**src/rtl/fillq_mem_req_q.sv**
```systemverilog
// fillq_mem_req_q: memory-side request FIFO behind the fill queue.
// Optional feature macro MEMQ_BYPASS_EN: 0-cycle issue when the FIFO is empty.
package fillq_pkg;
    localparam int FLQ_NUM_ENTRIES = 8;
    localparam int FLQ_ID_W = $clog2(FLQ_NUM_ENTRIES);

    typedef struct packed {
        logic                valid;
        logic [FLQ_ID_W-1:0] id;
        logic [31:0]         addr;
    } t_mem_req;

    typedef struct packed {
        logic                valid;
        logic [FLQ_ID_W-1:0] id;
        logic [63:0]         data;
    } t_mem_rsp;
endpackage

module fillq_mem_req_q
    import fillq_pkg::*;
#(
    parameter int DEPTH    = FLQ_NUM_ENTRIES,
    parameter int MAX_OUTS = 4
) (
    input  logic     clk,
    input  logic     reset,
    input  t_mem_req flq_mem_req_pkt,
    output t_mem_rsp flq_mem_rsp_pkt,
    output logic     mem_req_valid,
    output t_mem_req mem_req_pkt,
    input  logic     mem_req_ready,
    input  t_mem_rsp mem_rsp_pkt,
    output logic     memq_busy
);

    localparam int PW = (DEPTH > 1) ? $clog2(DEPTH) : 1;
    localparam int CW = $clog2(DEPTH + 1);
    localparam int OW = 4;

    t_mem_req        fifo_q [DEPTH];
    logic [PW-1:0]   wr_ptr;
    logic [PW-1:0]   rd_ptr;
    logic [CW-1:0]   count;
    logic [OW-1:0]   outs_cnt;

    logic            fifo_vld;
    logic            outs_ok;
    logic            byp;
    logic            issue;
    logic            push;
    logic            pop;
    t_mem_req        head_pkt;

    // Issue selection: FIFO head, or the arriving request when bypassing.
    always_comb begin
        head_pkt = fifo_q[rd_ptr];
        fifo_vld = (count != '0);
        outs_ok  = (outs_cnt < OW'(MAX_OUTS));
`ifdef MEMQ_BYPASS_EN
        byp = !fifo_vld && outs_ok && flq_mem_req_pkt.valid;
`else
        byp = 1'b0;
`endif
        mem_req_valid     = (fifo_vld && outs_ok) || byp;
        mem_req_pkt       = byp ? flq_mem_req_pkt : head_pkt;
        mem_req_pkt.valid = mem_req_valid;
        issue = mem_req_valid && mem_req_ready;
        pop   = issue && !byp;
        push  = flq_mem_req_pkt.valid && !(byp && mem_req_ready);
        memq_busy = fifo_vld || (outs_cnt != '0);
    end

    // Payload storage; contents need no reset since count gates them.
    always_ff @(posedge clk) begin
        if (push) begin
            fifo_q[wr_ptr] <= flq_mem_req_pkt;
        end
    end

    // Pointers and occupancy.
    always_ff @(posedge clk) begin
        if (!reset) begin
            wr_ptr <= '0;
            rd_ptr <= '0;
            count  <= '0;
        end else begin
            if (push) begin
                wr_ptr <= (wr_ptr == PW'(DEPTH - 1)) ? '0 : wr_ptr + PW'(1);
            end
            if (pop) begin
                rd_ptr <= (rd_ptr == PW'(DEPTH - 1)) ? '0 : rd_ptr + PW'(1);
            end
            unique case ({push, pop})
                2'b10:   count <= count + CW'(1);
                2'b01:   count <= count - CW'(1);
                default: count <= count;
            endcase
        end
    end

    // Outstanding request counter, saturating at zero on stray responses.
    always_ff @(posedge clk) begin
        if (!reset) begin
            outs_cnt <= '0;
        end else if (issue && !mem_rsp_pkt.valid) begin
            outs_cnt <= outs_cnt + OW'(1);
        end else if (!issue && mem_rsp_pkt.valid && outs_cnt != '0) begin
            outs_cnt <= outs_cnt - OW'(1);
        end
    end

    // One-stage response register back to the fill queue.
    always_ff @(posedge clk) begin
        if (!reset) begin
            flq_mem_rsp_pkt <= '0;
        end else begin
            flq_mem_rsp_pkt <= mem_rsp_pkt;
        end
    end

`ifndef SYNTHESIS
    // Flag pushes into a full FIFO and responses with nothing outstanding.
    always_ff @(posedge clk) begin
        if (reset) begin
            assert (!(push && !pop && count == CW'(DEPTH)))
                else $error("fillq_mem_req_q: push into full FIFO");
            assert (!(mem_rsp_pkt.valid && outs_cnt == '0))
                else $error("fillq_mem_req_q: response with no outstanding request");
        end
    end
`endif

endmodule

```
**config.mk**
```make
export PLATFORM = asap7
export DESIGN_NAME = fillq_mem_req_q
export DESIGN_NICKNAME = d
export VERILOG_FILES = /design/src/rtl/fillq_mem_req_q.sv
export SDC_FILE = /design/constraint.sdc
export NUM_CORES = 1
export LEC_CHECK = 0
export BUFFER_PORTS_ARGS = -buffer_cell BUFx2_ASAP7_75t_R
export CORE_AREA = 1 1 18.6 27.5
export CORNER = TC
export DETAILED_ROUTE_END_ITERATION = 12
export DIE_AREA = 0 0 19.6 28.5
export PLACE_DENSITY = 0.67
export REMOVE_ABC_BUFFERS = 1
export SLEW_MARGIN = 25
export SYNTH_ARGS = -nofsm -noshare
export SYNTH_HDL_FRONTEND = slang
export SYNTH_SLANG_ARGS = --single-unit
export TNS_END_PERCENT = 10
```
**constraint.sdc**
```tcl
# times in ps, capacitances in fF
create_clock -name clk -period 671 [get_ports clk]
set_input_delay 167.75 -clock clk [delete_from_list [all_inputs] [get_ports clk]]
set_output_delay 167.75 -clock clk [all_outputs]
set_load 0.5 [all_outputs]
```
**asap7_excerpts/config.mk**
```make
# Some lines of asap7/config.mk
# The design's config.mk overrides what is set with ?=.
export DONT_USE_CELLS          = *x1p*_ASAP7* *xp*_ASAP7*
export DONT_USE_CELLS          += SDF* ICG*
export MIN_ROUTING_LAYER       ?= M2
export MIN_CLK_ROUTING_LAYER   ?= M4
export MAX_ROUTING_LAYER       ?= M7
```
**asap7_excerpts/tech.lef**
```lef
# Some lines of asap7/lef/asap7_tech_1x_201209.lef
LAYER M2
  TYPE ROUTING ;
  DIRECTION HORIZONTAL ;
  WIDTH 0.018 ;
  PITCH 0.045 0.036 ;
END M2
LAYER M3
  TYPE ROUTING ;
  DIRECTION VERTICAL ;
  PITCH 0.036 ;
  WIDTH 0.018 ;
END M3
LAYER M4
  TYPE ROUTING ;
  DIRECTION HORIZONTAL ;
  PITCH 0.048 ;
  WIDTH 0.024 ;
END M4
LAYER M5
  TYPE ROUTING ;
  DIRECTION VERTICAL ;
  PITCH 0.048 ;
  WIDTH 0.024 ;
END M5
LAYER M6
  TYPE ROUTING ;
  DIRECTION HORIZONTAL ;
  PITCH 0.064 ;
  WIDTH 0.032 ;
END M6
LAYER M7
  TYPE ROUTING ;
  DIRECTION VERTICAL ;
  PITCH 0.064 ;
  WIDTH 0.032 ;
  TYPE ROUTING ;
  DIRECTION VERTICAL ;
END M7
# Some lines of asap7/lef/asap7sc7p5t_28_R_1x_220121a.lef
SITE asap7sc7p5t
  CLASS CORE ;
  SIZE 0.054 BY 0.270 ;
END asap7sc7p5t
```
**asap7_excerpts/setRC.tcl**
```tcl
# Some lines of asap7/setRC.tcl
# Resistance in kohm and capacitance in fF, per um of wire. Final timing uses extracted values instead.
set_layer_rc -layer M2 -resistance 4.62311E-02 -capacitance 1.84542E-01
set_layer_rc -layer M3 -resistance 3.63251E-02 -capacitance 1.53955E-01
set_layer_rc -layer M4 -resistance 2.03083E-02 -capacitance 1.89434E-01
set_layer_rc -layer M5 -resistance 1.93005E-02 -capacitance 1.71593E-01
set_layer_rc -layer M6 -resistance 1.18619E-02 -capacitance 1.76146E-01
set_layer_rc -layer M7 -resistance 1.25311E-02 -capacitance 1.47030E-01
set_wire_rc -signal -resistance 3.23151E-02 -capacitance 1.73323E-01
set_wire_rc -clock -resistance 5.13971E-02 -capacitance 1.44549E-01
```
**asap7_excerpts/cells.lib**
```liberty
/* Parts of the Liberty data used for synthesis and timing (excerpt, values as in the source).
   Cells: for some kinds of gate, the type with the most total area after synthesis of the first
   run. Some cells of the worst setup path after layout of the first run are included. Delay tables
   are given for some arcs of that path, cut to the rows and columns near its slews and loads. Of an
   arc's conditions, only those that set its delay on the path are kept. The other tables are
   samples, cut to their first index points. Units and nominal conditions, the same in each file,
   are given once. Everything else is left out. */
/* asap7/lib/NLDM/asap7sc7p5t_AO_RVT_TT_nldm_211120.lib.gz */
library (asap7sc7p5t_AO_RVT_TT_nldm_211120) {
  delay_model : table_lookup;
  capacitive_load_unit (1,ff);
  leakage_power_unit : "1pW";
  time_unit : "1ps";
  voltage_unit : "1V";
  nom_temperature : 25;
  nom_voltage : 0.7;
  operating_conditions (PVT_0P7V_25C) {
    process : 1;
    temperature : 25;
    voltage : 0.7;
  }
  power_lut_template (power_template_7x7_x1) {
    variable_1 : input_transition_time;
    variable_2 : total_output_net_capacitance;
  }
  cell (AO21x1_ASAP7_75t_R) {
    area : 0.08748;
    leakage_power () {
      value : 121.333;
    }
    pin (Y) {
      direction : output;
      function : "(A1 * A2) + (B)";
      internal_power () {
        related_pin : "B";
        when : "(!A1 * !A2)";
        rise_power (power_template_7x7_x1) {
          index_1 ("5, 10, 20");
          index_2 ("0.72, 1.44");
          values ( \
            "0.101072, 0.105126", \
            "0.096912, 0.100737", \
            "0.092836, 0.0960597" \
          );
        }
      }
    }
    pin (A1) {
      direction : input;
      capacitance : 0.556025;
      rise_capacitance : 0.556025;
      fall_capacitance : 0.547479;
    }
    pin (A2) {
      direction : input;
      capacitance : 0.57002;
      rise_capacitance : 0.57002;
      fall_capacitance : 0.56961;
    }
    pin (B) {
      direction : input;
      capacitance : 0.570737;
      rise_capacitance : 0.56451;
      fall_capacitance : 0.570737;
    }
  }
}
/* asap7/lib/NLDM/asap7sc7p5t_INVBUF_RVT_TT_nldm_220122.lib.gz */
library (asap7sc7p5t_INVBUF_RVT_TT_nldm_211120) {
  lu_table_template (delay_template_7x7_x1) {
    variable_1 : input_net_transition;
    variable_2 : total_output_net_capacitance;
  }
  cell (BUFx24_ASAP7_75t_R) {
    area : 0.4374;
    pin (Y) {
      direction : output;
      function : "A";
      timing () {
        related_pin : "A";
        timing_sense : positive_unate;
        timing_type : combinational;
        cell_fall (delay_template_7x7_x1) {
          index_1 ("10, 20, 40, 80, 160");
          index_2 ("23.04, 46.08, 92.16, 184.32");
          values ( \
            "29.5122, 34.6494, 43.577, 60.1877", \
            "33.0749, 38.2496, 47.2274, 63.7772", \
            "40.3835, 45.5676, 54.557, 71.0501", \
            "51.9473, 57.3235, 66.4244, 83.1014", \
            "68.1914, 73.9716, 83.4696, 100.399" \
          );
        }
      }
    }
    pin (A) {
      direction : input;
      capacitance : 2.35026;
      rise_capacitance : 2.34978;
      fall_capacitance : 2.35026;
    }
  }
  cell (BUFx2_ASAP7_75t_R) {
    area : 0.0729;
    pin (Y) {
      direction : output;
      function : "A";
      timing () {
        related_pin : "A";
        timing_sense : positive_unate;
        timing_type : combinational;
        cell_fall (delay_template_7x7_x1) {
          index_1 ("10, 20");
          index_2 ("1.44, 2.88");
          values ( \
            "20.1543, 23.2247", \
            "23.8343, 26.8191" \
          );
        }
      }
    }
    pin (A) {
      direction : input;
      capacitance : 0.534279;
      rise_capacitance : 0.534279;
      fall_capacitance : 0.53423;
    }
  }
}
/* asap7/lib/NLDM/asap7sc7p5t_OA_RVT_TT_nldm_211120.lib.gz */
library (asap7sc7p5t_OA_RVT_TT_nldm_211120) {
  lu_table_template (delay_template_7x7_x1) {
    variable_1 : input_net_transition;
    variable_2 : total_output_net_capacitance;
  }
  cell (OA21x2_ASAP7_75t_R) {
    area : 0.10206;
    pin (Y) {
      direction : output;
      function : "(A1 * B) + (A2 * B)";
      timing () {
        related_pin : "B";
        timing_sense : positive_unate;
        timing_type : combinational;
        when : "(A1 * !A2)";
        cell_fall (delay_template_7x7_x1) {
          index_1 ("10, 20");
          index_2 ("1.44, 2.88");
          values ( \
            "18.7101, 21.695", \
            "22.3075, 25.2924" \
          );
        }
      }
    }
    pin (A1) {
      direction : input;
      capacitance : 0.554684;
      rise_capacitance : 0.547145;
      fall_capacitance : 0.554684;
    }
    pin (A2) {
      direction : input;
      capacitance : 0.584891;
      rise_capacitance : 0.583924;
      fall_capacitance : 0.584891;
    }
    pin (B) {
      direction : input;
      capacitance : 0.572654;
      rise_capacitance : 0.572654;
      fall_capacitance : 0.565111;
    }
  }
}
/* asap7/lib/NLDM/asap7sc7p5t_SEQ_RVT_TT_nldm_220123.lib */
library (asap7sc7p5t_SEQ_RVT_TT_nldm_220123) {
  lu_table_template (delay_template_7x7) {
    variable_1 : input_net_transition;
    variable_2 : total_output_net_capacitance;
  }
  power_lut_template (passive_power_template_7x1) {
    variable_1 : input_transition_time;
  }
  cell (DFFHQNx1_ASAP7_75t_R) {
    area : 0.2916;
    leakage_power () {
      value : 229.737;
    }
    pin (QN) {
      direction : output;
      function : "IQN";
    }
    pin (CLK) {
      direction : input;
      capacitance : 0.474736;
      rise_capacitance : 0.474467;
      fall_capacitance : 0.474736;
      internal_power () {
        when : "(!D * !QN)";
        fall_power (passive_power_template_7x1) {
          index_1 ("5, 10");
          values ( \
            "0.573837, 0.570405" \
          );
        }
      }
    }
    pin (D) {
      direction : input;
      capacitance : 0.558822;
      rise_capacitance : 0.558822;
      fall_capacitance : 0.555706;
    }
    ff (IQN,IQNN) {
      clocked_on : "CLK";
      next_state : "!D";
    }
  }
  cell (DFFHQNx3_ASAP7_75t_R) {
    area : 0.32076;
    pin (QN) {
      direction : output;
      function : "IQN";
      timing () {
        related_pin : "CLK";
        timing_sense : non_unate;
        timing_type : rising_edge;
        cell_fall (delay_template_7x7) {
          index_1 ("10, 20");
          index_2 ("1.44, 2.88");
          values ( \
            "67.3921, 72.3184", \
            "70.7172, 75.6469" \
          );
        }
      }
    }
    pin (CLK) {
      direction : input;
      capacitance : 0.475262;
      rise_capacitance : 0.475262;
      fall_capacitance : 0.474992;
    }
    pin (D) {
      direction : input;
      capacitance : 0.55868;
      rise_capacitance : 0.55868;
      fall_capacitance : 0.555974;
    }
    ff (IQN,IQNN) {
      clocked_on : "CLK";
      next_state : "!D";
    }
  }
}
/* asap7/lib/NLDM/asap7sc7p5t_SIMPLE_RVT_TT_nldm_211120.lib.gz */
library (asap7sc7p5t_SIMPLE_RVT_TT_nldm_211120) {
  lu_table_template (delay_template_7x7_x1) {
    variable_1 : input_net_transition;
    variable_2 : total_output_net_capacitance;
  }
  cell (NOR2x1_ASAP7_75t_R) {
    area : 0.08748;
    leakage_power () {
      value : 82.0628;
    }
    pin (Y) {
      direction : output;
      function : "(!A * !B)";
    }
    pin (A) {
      direction : input;
      capacitance : 1.00136;
      rise_capacitance : 0.963743;
      fall_capacitance : 1.00136;
    }
    pin (B) {
      direction : input;
      capacitance : 1.01718;
      rise_capacitance : 1.01718;
      fall_capacitance : 1.01471;
    }
  }
  cell (OR3x1_ASAP7_75t_R) {
    area : 0.08748;
    pin (Y) {
      direction : output;
      function : "(A) + (B) + (C)";
      timing () {
        related_pin : "B";
        timing_sense : positive_unate;
        timing_type : combinational;
        cell_fall (delay_template_7x7_x1) {
          index_1 ("10, 20, 40");
          index_2 ("0.72, 1.44, 2.88");
          values ( \
            "28.5706, 32.1562, 38.094", \
            "30.9661, 34.5532, 40.4876", \
            "35.4464, 39.0772, 45.0603" \
          );
        }
      }
    }
    pin (A) {
      direction : input;
      capacitance : 0.591509;
      rise_capacitance : 0.591509;
      fall_capacitance : 0.589412;
    }
    pin (B) {
      direction : input;
      capacitance : 0.553062;
      rise_capacitance : 0.541743;
      fall_capacitance : 0.553062;
    }
    pin (C) {
      direction : input;
      capacitance : 0.553348;
      rise_capacitance : 0.540973;
      fall_capacitance : 0.553348;
    }
  }
}
```
* Yosys cells after proc, flatten, opt, wreduce, memory -nomap -nowiden
Memories as Yosys holds them, arrays and structs flattened. A register that Yosys moved wholly into a read port is not among the register bits.
Index checks and enable logic that the tools add are counted.
Widths: inputs -> output; s select.
** Operators by class
- Add/sub/neg operators :: 6
- Order comparisons :: 1
- Equal/unequal tests :: 4
- Multiplexer cells :: 9
- Reductions and logical operators :: 12
** Operators with widths (number)
- $mux 3 :: 4
- $add 4x1->4 const B :: 2
- $mux 4 :: 2
- $pmux 4 s2 :: 1
- $reduce_bool 4->1 :: 2
- $sub 4x1->4 const B :: 2
- $add 3x1->3 const B :: 2
- $eq 3x3->1 const B :: 2
- $logic_and 1x1->1 :: 5
- $lt 4x3->1 const B :: 1
- $reduce_bool 2->1 :: 2
- $eq 2x1->1 const B :: 1
- $eq 2x2->1 const B :: 1
- $logic_not 1->1 :: 2
- $mux 1 :: 2
- $logic_or 1x1->1 :: 1
** Storage, ports and cells
- Register bits :: 82
- Bits in writable memories :: 288
- Bits of input ports :: 107
- Output and inout bits :: 106
- Memories :: 1
** Memories
- fifo_q :: words 8, width 36, read ports 1, clocked after Yosys merged registers in 1, wr ports 1, RTL line 41 : t_mem_req fifo_q [DEPTH];

* Logic depth before layout (Yosys ltp)
Gate-level depths: netlist of the first run.
- Depth in word-level cells :: 8
- Mapped depth :: 9
- Mapped depth without buffers :: 8

* Worst setup path after synthesis of the first run
OpenSTA, ideal clock, no wires.
- Kind :: reg2out
- Start :: register with a tool-made name
- End :: output port mem_req_pkt[10] (netlist name)
- Data arrival time :: 221.8 ps
- Data required time :: 503.2 ps
- Slack :: 281.4 ps
- Stages on the path, launching flop included :: 7
- Path buffers :: 2
- Cell sequence :: DFFHQNx1 -> BUFx2 -> BUFx3 -> NAND2x1 -> OA211x2 -> AO21x1 -> OA21x2
** RTL lines
- end, declared :: RTL line 31 : output t_mem_req mem_req_pkt,

* The excerpt's cells in the synthesized netlist of the first run
** Instances and area
- DFFHQNx1 :: number 365, area of all instances 106.434 um^2
- AO21x1 :: number 320, area of all instances 27.994 um^2
- NOR2x1 :: number 247, area of all instances 21.608 um^2
- BUFx2 :: number 102, area of all instances 7.436 um^2
- OA21x2 :: number 36, area of all instances 3.674 um^2
- OR3x1 :: number 38, area of all instances 3.324 um^2
- other types (30) :: number 667, area of all instances 57.416 um^2
- all cells :: number 1775, area of all instances 227.885 um^2

* Cell delays on the worst setup path of the routed design of the first run
Extracted parasitics: loads include the wires, and delays are computed at the effective capacitance, not at the whole load.
** Start of the path
- Kind :: reg2out
- Clock arrival at the launching flip-flop :: 87.2 ps
** Arcs
- DFFHQNx3 :: pins CLK->QN, edges rise->fall, wire delay to the input 0.0 ps, input slew 16.5 ps, output load 2.46 fF, cell delay 73.0 ps
- BUFx6f :: pins A->Y, edges fall->fall, wire delay to the input 0.1 ps, input slew 30.2 ps, output load 11.73 fF, cell delay 30.0 ps
- BUFx24 :: pins A->Y, edges fall->fall, wire delay to the input 0.5 ps, input slew 19.4 ps, output load 52.29 fF, cell delay 32.1 ps
- BUFx24 :: pins A->Y, edges fall->fall, wire delay to the input 26.3 ps, input slew 86.8 ps, output load 49.08 fF, cell delay 55.0 ps
- OA211x2 :: pins B->Y, edges fall->fall, wire delay to the input 15.9 ps, input slew 58.9 ps, output load 0.75 fF, cell delay 52.4 ps
- OR3x1 :: pins B->Y, edges fall->fall, wire delay to the input 0.1 ps, input slew 17.5 ps, output load 0.70 fF, cell delay 30.2 ps
- OA21x2 :: pins B->Y, edges fall->fall, wire delay to the input 0.1 ps, input slew 13.4 ps, output load 0.63 fF, cell delay 18.2 ps
- BUFx2 :: pins A->Y, edges fall->fall, wire delay to the input 0.0 ps, input slew 10.4 ps, output load 0.88 fF, cell delay 19.1 ps
** End of the path
- Data arrival time :: 440.2 ps
- Data required time :: 503.2 ps
- Slack :: 63.1 ps

==> results of run 1 <==
-- Yosys cell counts (2+ instances only) --
cell type | instances | share of area, %
AND2x2 | 73 | 2.8
AND3x1 | 8 | 0.31
AND4x1 | 43 | 1.9
AND5x1 | 2 | 0.10
AO21x1 | 320 | 12
AOI21x1 | 3 | 0.15
BUFx2 | 102 | 3.3
BUFx3 | 20 | 0.77
BUFx4f | 10 | 0.51
BUFx6f | 5 | 0.32
DFFHQNx1 | 365 | 47
FAx1 | 2 | 0.18
INVx1 | 188 | 3.6
NAND2x1 | 110 | 4.2
NAND3x1 | 2 | 0.14
NOR2x1 | 247 | 9.5
OA211x2 | 107 | 5.5
OA21x2 | 36 | 1.6
OAI21x1 | 41 | 2.1
OR2x2 | 36 | 1.4
OR2x4 | 2 | 0.10
OR3x1 | 38 | 1.5
XOR2x2 | 2 | 0.14
-- stage by stage --
stage | area (um2) | util (%) | TNS [ps]
finish | 249 | 54.2 | 0
global route | 249 | 54.2 | 0
CTS | 248 | 54.0 | 0
detailed placement | 241 | 52.4 | 0
global placement | 240 | 52.3 | 0
floorplan | 217 | - | -18212
-- final timing paths --
kind / start / end / slack (ps) / cells past startpoint
worst max-delay path: flip-flop / mem_req_pkt[0] / 63 / 7
worst min-delay path: fifo_q[7][5] / fifo_q[7][5] / 66 / 2
worst max register to register: wr_ptr[0] / fifo_q[3][0] / 296 / 6
worst min register to register: fifo_q[7][5] / fifo_q[7][5] / 66 / 2
-- registers in the layout, summed over array words and instances (netlist names), named ones only --
register,cells
fifo_q,280
flq_mem_rsp_pkt,68
count,4
outs_cnt,4
rd_ptr,3
wr_ptr,3
-- per-layer routing --
metal  routed length (um)  share of wire (%)  track usage (%)
M3                   2210                 49             20.1
M6                      0                  0                0
M7                      0                  0                0
M4                    495                 11             4.04
M2                   1730                 38             20.8
M5                     95                2.1             1.68
-- power breakdown --
| part | total [uW] | internal [uW] | switching, uW |
|---|---|---|---|
| Combinational | 748 | 438 | 310 |
| Sequential | 969 | 866 | 103 |
| Clock | 425 | 200 | 225 |
-- layout make-up --
type | instances | area share (%)
sequential | 365 | 42.8
multi-input combinational | 1083 | 41.0
timing repair buffer | 241 | 7.63
inverter | 190 | 3.38
clock buffer | 26 | 2.51
tap | 194 | 2.27
clock inverter | 7 | 0.469
-- kinds of logic (layout without fill, tap and decap cells) --
| family | after synthesis | after routing |
|---|---|---|
| flops | 365 | 365 |
| fa+ha+maj | 2 | 2 |
| simple gates | 567 | 567 |
| compound gates | 511 | 511 |
| buf+inv | 327 | 464 |
| xor+xnor | 3 | 3 |
-- tightest hold or removal path, stage by stage, from the launching register on --
cell	delay, ps
DFFHQNx1	49
INVx1	10
AO21x1	21
==> results.sh, run 1 <==
export IMPL_clock_latency_ps=89
export IMPL_postCtsSetupRepairBufs=0
export IMPL_gp_congestion=0.574
export IMPL_core_area_um2=460
export IMPL_hold_slack_ps=65.7
export IMPL_vias=14700
export IMPL_criticalPathCategory="flip-flop to output port"
export IMPL_async_reset_ff_share_pct=0
export IMPL_path_buf_inv=4
export IMPL_die_w_um=19.6
export IMPL_seqCellArea_um2=106
export IMPL_layout_commonest_cell="DFFHQNx1"
export IMPL_fin_ws_ps=63.1
export IMPL_cts_tree="done"
export IMPL_synth_distinct_cells=36
export IMPL_globalRouteOverflowTotal=0
export IMPL_finalMaxSlewViolations=0
export IMPL_dp_hpwl_um=2920
export IMPL_max_stage_delay_ps=73
export IMPL_layout_drive_gt1_share_pct=28.4
export IMPL_drc=0
export IMPL_avgViaCountPerCell=6.98
export IMPL_clk_pin_slew_ps=18
export IMPL_ctsLongestPathBuffers=3
export IMPL_yosysWarnings=1
export IMPL_critPathSlowestCell="DFFHQNx3"
export IMPL_hp_class="flip-flop to flip-flop"
export IMPL_status="finished, final reports clean"
export IMPL_synth_fa_ha_area_share_pct=0.179
export IMPL_hold_violations=0
export IMPL_wl_um=4540
export IMPL_fin_skew_ps=8.06
export IMPL_first_pass_iters=4
export IMPL_htreeDepth=1
export IMPL_synth_xor_xnor_area_share_pct=0.211
export IMPL_syn_mean_instance_area_um2=0.128
export IMPL_synth_seq_cells=365
export IMPL_synthFlopType="DFFHQNx1"
export IMPL_synth_compound_area_share_pct=22.0
export IMPL_ioPinCount=213
export IMPL_fin_crit_sh_pct=90.6
export IMPL_crit_family="buffers and inverters"
export IMPL_ir_drop_uv=3180
export IMPL_rsz0062_at_grt="no"
export IMPL_tightestPinTransition_ps=234
export IMPL_most_common_layout_cells="DFFHQNx1, AO21x1, NOR2x1"
export IMPL_start_util_pct=49.6
export IMPL_cp_max_fo=65
export IMPL_numCtsBuffers=19
export IMPL_setup_viol=0
export IMPL_slew_headroom_pct=27.0
export IMPL_endpoint_kind="output port"
export IMPL_finalPower_uw=2140
export IMPL_max_freq_mhz=1640
export IMPL_grt_start_max_net_pins=176
export IMPL_synth_area_um2=228
export IMPL_pwr_density_cell_nw_per_um2=8600
export IMPL_synth_comb_area_leader="simple AND/OR/NAND/NOR gates"
export IMPL_postCtsHoldBufs=0
export IMPL_syn_inst=1775
export IMPL_grt_util_all_layers_pct=9.57
export IMPL_drtIter0Drc=265
export IMPL_dp_cells=2071
export IMPL_area_growth_pct=9.24
export IMPL_fillers=2387
export IMPL_grt_pass1_wl_um=7050
export IMPL_diodes=0
export IMPL_finalNetCount=2009
export IMPL_dieHeight_um=28.5
export IMPL_port_buffers=212
export IMPL_drv_cap=0
export IMPL_clockRootBuffer="BUFx8"
export IMPL_place_ws_ps=182
export IMPL_die_area_um2=559
export IMPL_finalCriticalPeriod_ps=608
export IMPL_required_ps=503
export IMPL_first_global_vias=13600
export IMPL_multiInputGateArea_um2=102
export IMPL_ant_nets=0
export IMPL_yosys_area_share_simple_pct=22.4
export IMPL_final_cells=2106
export IMPL_start_kind="flip-flop"
export IMPL_cp_common_cell="BUFx24"
export IMPL_ctsResizeCount=0
export IMPL_cp_cell_sequence="BUFx6f -> BUFx24 -> BUFx24 -> OA211x2 -> OR3x1 -> OA21x2 -> BUFx2"
export IMPL_row_count=97
export IMPL_synth_seq_area_share_pct=46.7
export IMPL_cts_sink_count=365
export IMPL_cellLeakagePower_uw=0.217
export IMPL_wl_per_cell_um=2.15
export IMPL_critPathArrivalTime_ps=440
Note: power is estimated with default switching activity, not from simulation.
==> inputs of run 2 (changes only) <==
--- a/config.mk
+++ b/config.mk
@@ -6,11 +6,11 @@
 export NUM_CORES = 1
 export LEC_CHECK = 0
 export BUFFER_PORTS_ARGS = -buffer_cell BUFx2_ASAP7_75t_R
-export CORE_AREA = 1 1 18.6 27.5
+export CORE_AREA = 1 1 22 32.6
 export CORNER = TC
 export DETAILED_ROUTE_END_ITERATION = 12
-export DIE_AREA = 0 0 19.6 28.5
-export PLACE_DENSITY = 0.67
+export DIE_AREA = 0 0 23 33.6
+export PLACE_DENSITY = 0.5
 export REMOVE_ABC_BUFFERS = 1
 export SLEW_MARGIN = 25
 export SYNTH_ARGS = -nofsm -noshare
==> results.sh, run 2 (synthesis results as in run 1) <==
export IMPL_critPathArrivalTime_ps=428
export IMPL_fin_skew_ps=9.39
export IMPL_dpl_cell_area_um2=242
export IMPL_fin_util_pct=38.3
export IMPL_max_freq_mhz=1680
export IMPL_cellLeakagePower_uw=0.219
export IMPL_final_area_um2=251
export IMPL_regMostFlops="fifo_q"
export IMPL_worstRegToRegCells=5
export IMPL_ant_nets=0
export IMPL_hold_violations=0
export IMPL_die_w_um=23
export IMPL_avgViaCountPerCell=6.86
export IMPL_required_ps=503
export IMPL_start_kind="flip-flop"
export IMPL_fillers=3189
export IMPL_die_area_um2=773
export IMPL_start_util_pct=34.7
export IMPL_largest_reg_flops=280
export IMPL_min_delay_path_depth=2
export IMPL_layout_commonest_cell="DFFHQNx1"
export IMPL_wl_um=4990
export IMPL_setup_viol=0
export IMPL_hold_start="rd_ptr[1]"
export IMPL_finalNetCount=2009
export IMPL_grt_start_max_net_pins=176
export IMPL_postCtsSetupRepairBufs=0
export IMPL_first_pass_iters=4
export IMPL_rrSetupSlack_ps=268
export IMPL_slew_headroom_pct=32.0
export IMPL_finalCriticalPeriod_ps=595
export IMPL_pwr_density_cell_nw_per_um2=8760
export IMPL_fin_ws_ps=75.7
export IMPL_row_count=116
export IMPL_grt_pass1_wl_um=7530
export IMPL_top_regs="fifo_q x280, flq_mem_rsp_pkt x68"
export IMPL_dp_cells=2106
export IMPL_area_growth_pct=10.2
export IMPL_grt_util_all_layers_pct=7.61
export IMPL_ioPinCount=213
export IMPL_status="finished, final reports clean"
export IMPL_layout_drive_gt1_share_pct=28.4
export IMPL_tightestPinTransition_ps=218
export IMPL_final_cells=2143
export IMPL_r2r_end="fifo_q[4][16]"
export IMPL_postCtsHoldBufs=0
export IMPL_most_common_layout_cells="DFFHQNx1, AO21x1, NOR2x1"
export IMPL_r2r_start="wr_ptr[2]"
export IMPL_rsz0062_at_grt="no"
export IMPL_drv_cap=0
export IMPL_clockRootBuffer="BUFx8"
export IMPL_clock_latency_ps=91
export IMPL_cts_sink_count=365
export IMPL_place_ws_ps=185
export IMPL_first_global_vias=13900
export IMPL_gp_congestion=0.557
export IMPL_cp_max_fo=75
export IMPL_drc=0
export IMPL_fin_crit_sh_pct=88.7
export IMPL_htreeDepth=1
export IMPL_finalPower_uw=2200
export IMPL_ctsLongestPathBuffers=3
export IMPL_ir_drop_uv=2950
export IMPL_cts_tree="done"
export IMPL_hp_class="flip-flop to flip-flop"
export IMPL_clk_pin_slew_ps=19
export IMPL_port_buffers=212
export IMPL_ctsResizeCount=0
export IMPL_endpoint_kind="output port"
export IMPL_dieHeight_um=33.6
export IMPL_wl_per_cell_um=2.33
export IMPL_globalRouteOverflowTotal=0
export IMPL_numCtsBuffers=20
export IMPL_criticalPathCategory="flip-flop to output port"
export IMPL_diodes=0
export IMPL_dp_hpwl_um=3070
export IMPL_finalMaxSlewViolations=0
export IMPL_core_area_um2=656
export IMPL_drtIter0Drc=305
export IMPL_vias=14700
run 2: cell count changes in the layout (fill, tap and decap cells not counted):
cell          previous run  this run
BUFx2                  217       214
BUFx16f                 16        18
BUFx24                   2         3
BUFx6f                   3         4
BUFx3                   23        20
CKINVDCx5p33             1         0
INVx5                    2         0
BUFx4f                   2         3
BUFx10                   1         5
CKINVDCx12               1         0
CKINVDCx9p33             0         1
INVx6                    2         1
run 2: worst max-delay path, cell delays in order, from the launching register on:
cell	delay, ps
DFFHQNx3	72
BUFx10	37
BUFx24	43
OA211x2	64
OR3x1	30
OA21x2	19
BUFx2	19
run 2: final cells by class:
class | count | area, um2 | area share [%]
Sequential cell | 365 | 106 | 42.4
Timing Repair Buffer | 240 | 19.1 | 7.59
Clock inverter | 3 | 0.554 | 0.221
Multi-Input combinational cell | 1083 | 102 | 40.6
Tap cell | 232 | 6.77 | 2.69
Clock buffer | 30 | 7.84 | 3.12
Inverter | 190 | 8.41 | 3.35
run 2: worst max-delay path by stage:
| stage | endpoint | slack (ps) | depth (start not counted) |
|---|---|---|---|
| after global placement | fifo_q[5][7] | 188 | 6 |
| after detailed placement | fifo_q[5][6] | 185 | 6 |
| after CTS | mem_req_pkt[31] | 98 | 6 |
| final | mem_req_pkt[2] | 76 | 6 |
| after global routing | mem_req_pkt[22] | 68 | 6 |
| after floorplan | mem_req_pkt[0] | -520 | 4 |
run 2: through the flow:
step,hold WS (ps),TNS [ps]
after detailed placement,65.0,0
final,61.1,0
after CTS,62.6,0
after floorplan,63.6,-18212
after global routing,63.2,0
after global placement,64.9,0
run 2: power breakdown:
group / switching [uW] / internal, uW / leakage [uW]
logic: 316 / 442 / 0.125
registers: 103 / 867 / 0.0820
clock network: 226 / 247 / 0.0125
total: 645 / 1560 / 0.219
run 2: layer usage:
metal	GRT usage, %	vias to the layer above	routed length, um
M7	0	-	0
M6	0	0	0
M5	1.40	0	104
M4	3.10	93	474
M3	15.7	625	2380
M2	16.9	7951	2030
M1	-	6023	-
==> inputs of run 3 (changes only) <==
--- a/config.mk
+++ b/config.mk
@@ -5,13 +5,16 @@
 export SDC_FILE = /design/constraint.sdc
 export NUM_CORES = 1
 export LEC_CHECK = 0
+export ABC_AREA = 1
+export ABC_CLOCK_PERIOD_IN_PS = 671
 export BUFFER_PORTS_ARGS = -buffer_cell BUFx2_ASAP7_75t_R
-export CORE_AREA = 1 1 22 32.6
+export CORE_AREA = 1 1 21.6 32
 export CORNER = TC
 export DETAILED_ROUTE_END_ITERATION = 12
-export DIE_AREA = 0 0 23 33.6
+export DIE_AREA = 0 0 22.6 33
 export PLACE_DENSITY = 0.5
 export REMOVE_ABC_BUFFERS = 1
+export SKIP_LAST_GASP = 1
 export SLEW_MARGIN = 25
 export SYNTH_ARGS = -nofsm -noshare
 export SYNTH_HDL_FRONTEND = slang
==> results.sh, run 3 <==
export IMPL_cts_tree="done"
export IMPL_ant_nets=0
export IMPL_synth_area_leaders="DFFHQNx1, AO21x1, NAND2x1, OA21x2, NOR2x1"
export IMPL_vias=14100
export IMPL_fin_util_pct=38.6
export IMPL_ctsLongestPathBuffers=3
export IMPL_regMostFlops="fifo_q"
export IMPL_first_pass_iters=4
export IMPL_cp_common_cell="AO21x1"
export IMPL_synth_area_um2=220
export IMPL_seqPwrFrac_pct=46.0
export IMPL_async_reset_ff_share_pct=0
export IMPL_r2r_end="fifo_q[3][2]"
export IMPL_postCtsSetupRepairBufs=0
export IMPL_cp_depth=7
export IMPL_hold_violations=0
export IMPL_hp_class="flip-flop to flip-flop"
export IMPL_die_w_um=22.6
export IMPL_die_area_um2=746
export IMPL_start_util_pct=34.7
export IMPL_ctsResizeCount=0
export IMPL_netlist_top_cells_count="AO21x1, DFFHQNx1, NAND2x1"
export IMPL_grt_pass1_wl_um=7380
export IMPL_syn_inst=1674
export IMPL_syn_mean_instance_area_um2=0.131
export IMPL_top_regs="fifo_q x280, flq_mem_rsp_pkt x68"
export IMPL_switching_share_pct=29.4
export IMPL_p_clk_share_pct=23.1
export IMPL_grt_start_max_net_pins=81
export IMPL_rsz0062_at_grt="no"
export IMPL_numCtsBuffers=20
export IMPL_synth_seq_cells=365
export IMPL_dp_cells=2011
export IMPL_pwr_density_cell_nw_per_um2=8150
export IMPL_path_buf_inv=3
export IMPL_critPathSlowestCell="DFFHQNx3"
export IMPL_core_area_um2=633
export IMPL_required_ps=503
export IMPL_status="finished, final reports clean"
export IMPL_finalNetCount=1918
export IMPL_globalRouteOverflowTotal=0
export IMPL_crit_path_end="mem_req_pkt[2]"
export IMPL_setup_viol=0
export IMPL_fin_ws_ps=73.2
export IMPL_p_int_uw=1400
export IMPL_synth_top_area_share_pct=48.5
export IMPL_largest_reg_flops=280
export IMPL_row_count=114
export IMPL_cp_max_fo=58
export IMPL_wl_um=4830
export IMPL_clk_pin_slew_ps=17
export IMPL_clockRootBuffer="BUFx8"
export IMPL_dp_hpwl_um=2920
export IMPL_dieHeight_um=33
export IMPL_postCtsHoldBufs=0
export IMPL_fin_crit_sh_pct=89.1
export IMPL_area_growth_pct=11.2
export IMPL_synth_seq_area_share_pct=48.5
export IMPL_final_cells=2050
export IMPL_start_kind="flip-flop"
export IMPL_drc=0
export IMPL_synth_distinct_cells=24
export IMPL_first_global_vias=13500
export IMPL_tightestPinTransition_ps=201
export IMPL_crit_family="buffers and inverters"
export IMPL_grt_util_all_layers_pct=7.70
export IMPL_clock_latency_ps=96
export IMPL_slew_headroom_pct=37.2
export IMPL_r2r_start="wr_ptr[2]"
export IMPL_power_switching_uw=586
export IMPL_wl_per_cell_um=2.35
export IMPL_combPwrFrac_pct=30.9
export IMPL_cts_sink_count=365
export IMPL_gp_congestion=0.555
export IMPL_fin_skew_ps=13.3
export IMPL_finalMaxSlewViolations=0
export IMPL_most_common_layout_cells="AO21x1, DFFHQNx1, BUFx2"
export IMPL_yosysWarnings=1
export IMPL_dpl_cell_area_um2=235
export IMPL_final_area_um2=244
export IMPL_rrSetupSlack_ps=335
export IMPL_place_ws_ps=161
export IMPL_finalCriticalPeriod_ps=598
export IMPL_worstRegToRegCells=5
export IMPL_ir_drop_uv=2310
export IMPL_cellLeakagePower_uw=0.215
export IMPL_diodes=0
export IMPL_layout_drive_gt1_share_pct=27.9
export IMPL_layout_commonest_cell="AO21x1"
export IMPL_fillers=3030
export IMPL_drv_cap=0
export IMPL_htreeDepth=1
export IMPL_port_buffers=212
export IMPL_tns_ps=0
export IMPL_endpoint_kind="output port"
export IMPL_synthFlopType="DFFHQNx1"
export IMPL_avgViaCountPerCell=6.88
export IMPL_ioPinCount=213
export IMPL_cp_cell_sequence="INVx4 -> BUFx10 -> AO21x1 -> AO21x1 -> AO21x1 -> NAND2x1 -> BUFx2"
export IMPL_drtIter0Drc=228
export IMPL_max_freq_mhz=1670
export IMPL_critPathArrivalTime_ps=430
export IMPL_criticalPathCategory="flip-flop to output port"
export IMPL_yosys_area_top_type="DFFHQNx1"
export IMPL_max_stage_delay_ps=102
export IMPL_synthMostInstantiatedCell="AO21x1"
==> run 3: cell types whose count changed after synthesis, moves of 7 or more <==
cell and change:
INVx1 -100, NOR2x1 -97, NOR2x2 +7, NAND2x1 +78, OA211x2 -107, OA21x2 +106
OR3x1 -34, OR2x2 -36, OAI21x1 -29, AND4x1 -43, AO21x1 +170
==> run 3: cells by family after synthesis <==
family	Yosys count	share of synthesized area, %
flops	365	48.5
simple gates	435	17.6
buf+inv	217	6.36
compound gates	653	27.2
xor+xnor	2	0.153
fa+ha+maj	2	0.186
==> run 3: per-layer routing <==
metal	part of all wire, %	up-vias	global-route usage [%]	routed length, um
M1	-	5749	-	-
M2	40	7666	16.6	1910
M3	48	596	16.0	2320
M4	9.9	85	3.42	478
M5	2.4	0	1.56	116
M6	0	0	0	0
M7	0	-	0	0
==> run 3: per-stage QoR <==
| stage | hold WS [ps] | total power [uW] |
|---|---|---|
| floorplan | 60.6 | 1420 |
| global placement | 60.1 | 1550 |
| detailed placement | 60.0 | 1550 |
| CTS | 58.8 | 2000 |
| global route | 56.5 | 2060 |
| finish | 55.2 | 1990 |
==> run 3: final cells by class <==
type	instances	area, um2	share of cell area [%]
Clock inverter	7	0.627	0.257
Multi-Input combinational cell	1092	99.2	40.6
Tap cell	228	6.65	2.72
Timing Repair Buffer	239	19.9	8.14
Clock buffer	28	7.29	2.99
Inverter	91	4.08	1.67
Sequential cell	365	106	43.6
==> run 3: worst min-delay path: stages (launching register included) <==
cell and delay (ps):
DFFHQNx1 54, NAND2x1 12, AND3x1 15
==> run 3: power by group through the flow <==
stage                     clock network (uW)  logic [uW]  registers [uW]
after CTS                                468         613             918
after floorplan                            0         469             948
after global placement                     0         608             940
after detailed placement                   0         611             939
final                                    460         615             916
after global routing                     487         652             922
==> run 3: worst min path at each step <==
stage	from	slack, ps	depth (start not counted)	end
2_1_floorplan	rd_ptr[2]	61	2	flip-flop
5_1_grt	rd_ptr[0]	57	2	flip-flop
6_report	rd_ptr[0]	55	2	flip-flop
3_5_place_dp	rd_ptr[1]	60	1	flip-flop
4_1_cts	rd_ptr[0]	59	2	flip-flop
3_3_place_gp	rd_ptr[1]	60	1	flip-flop
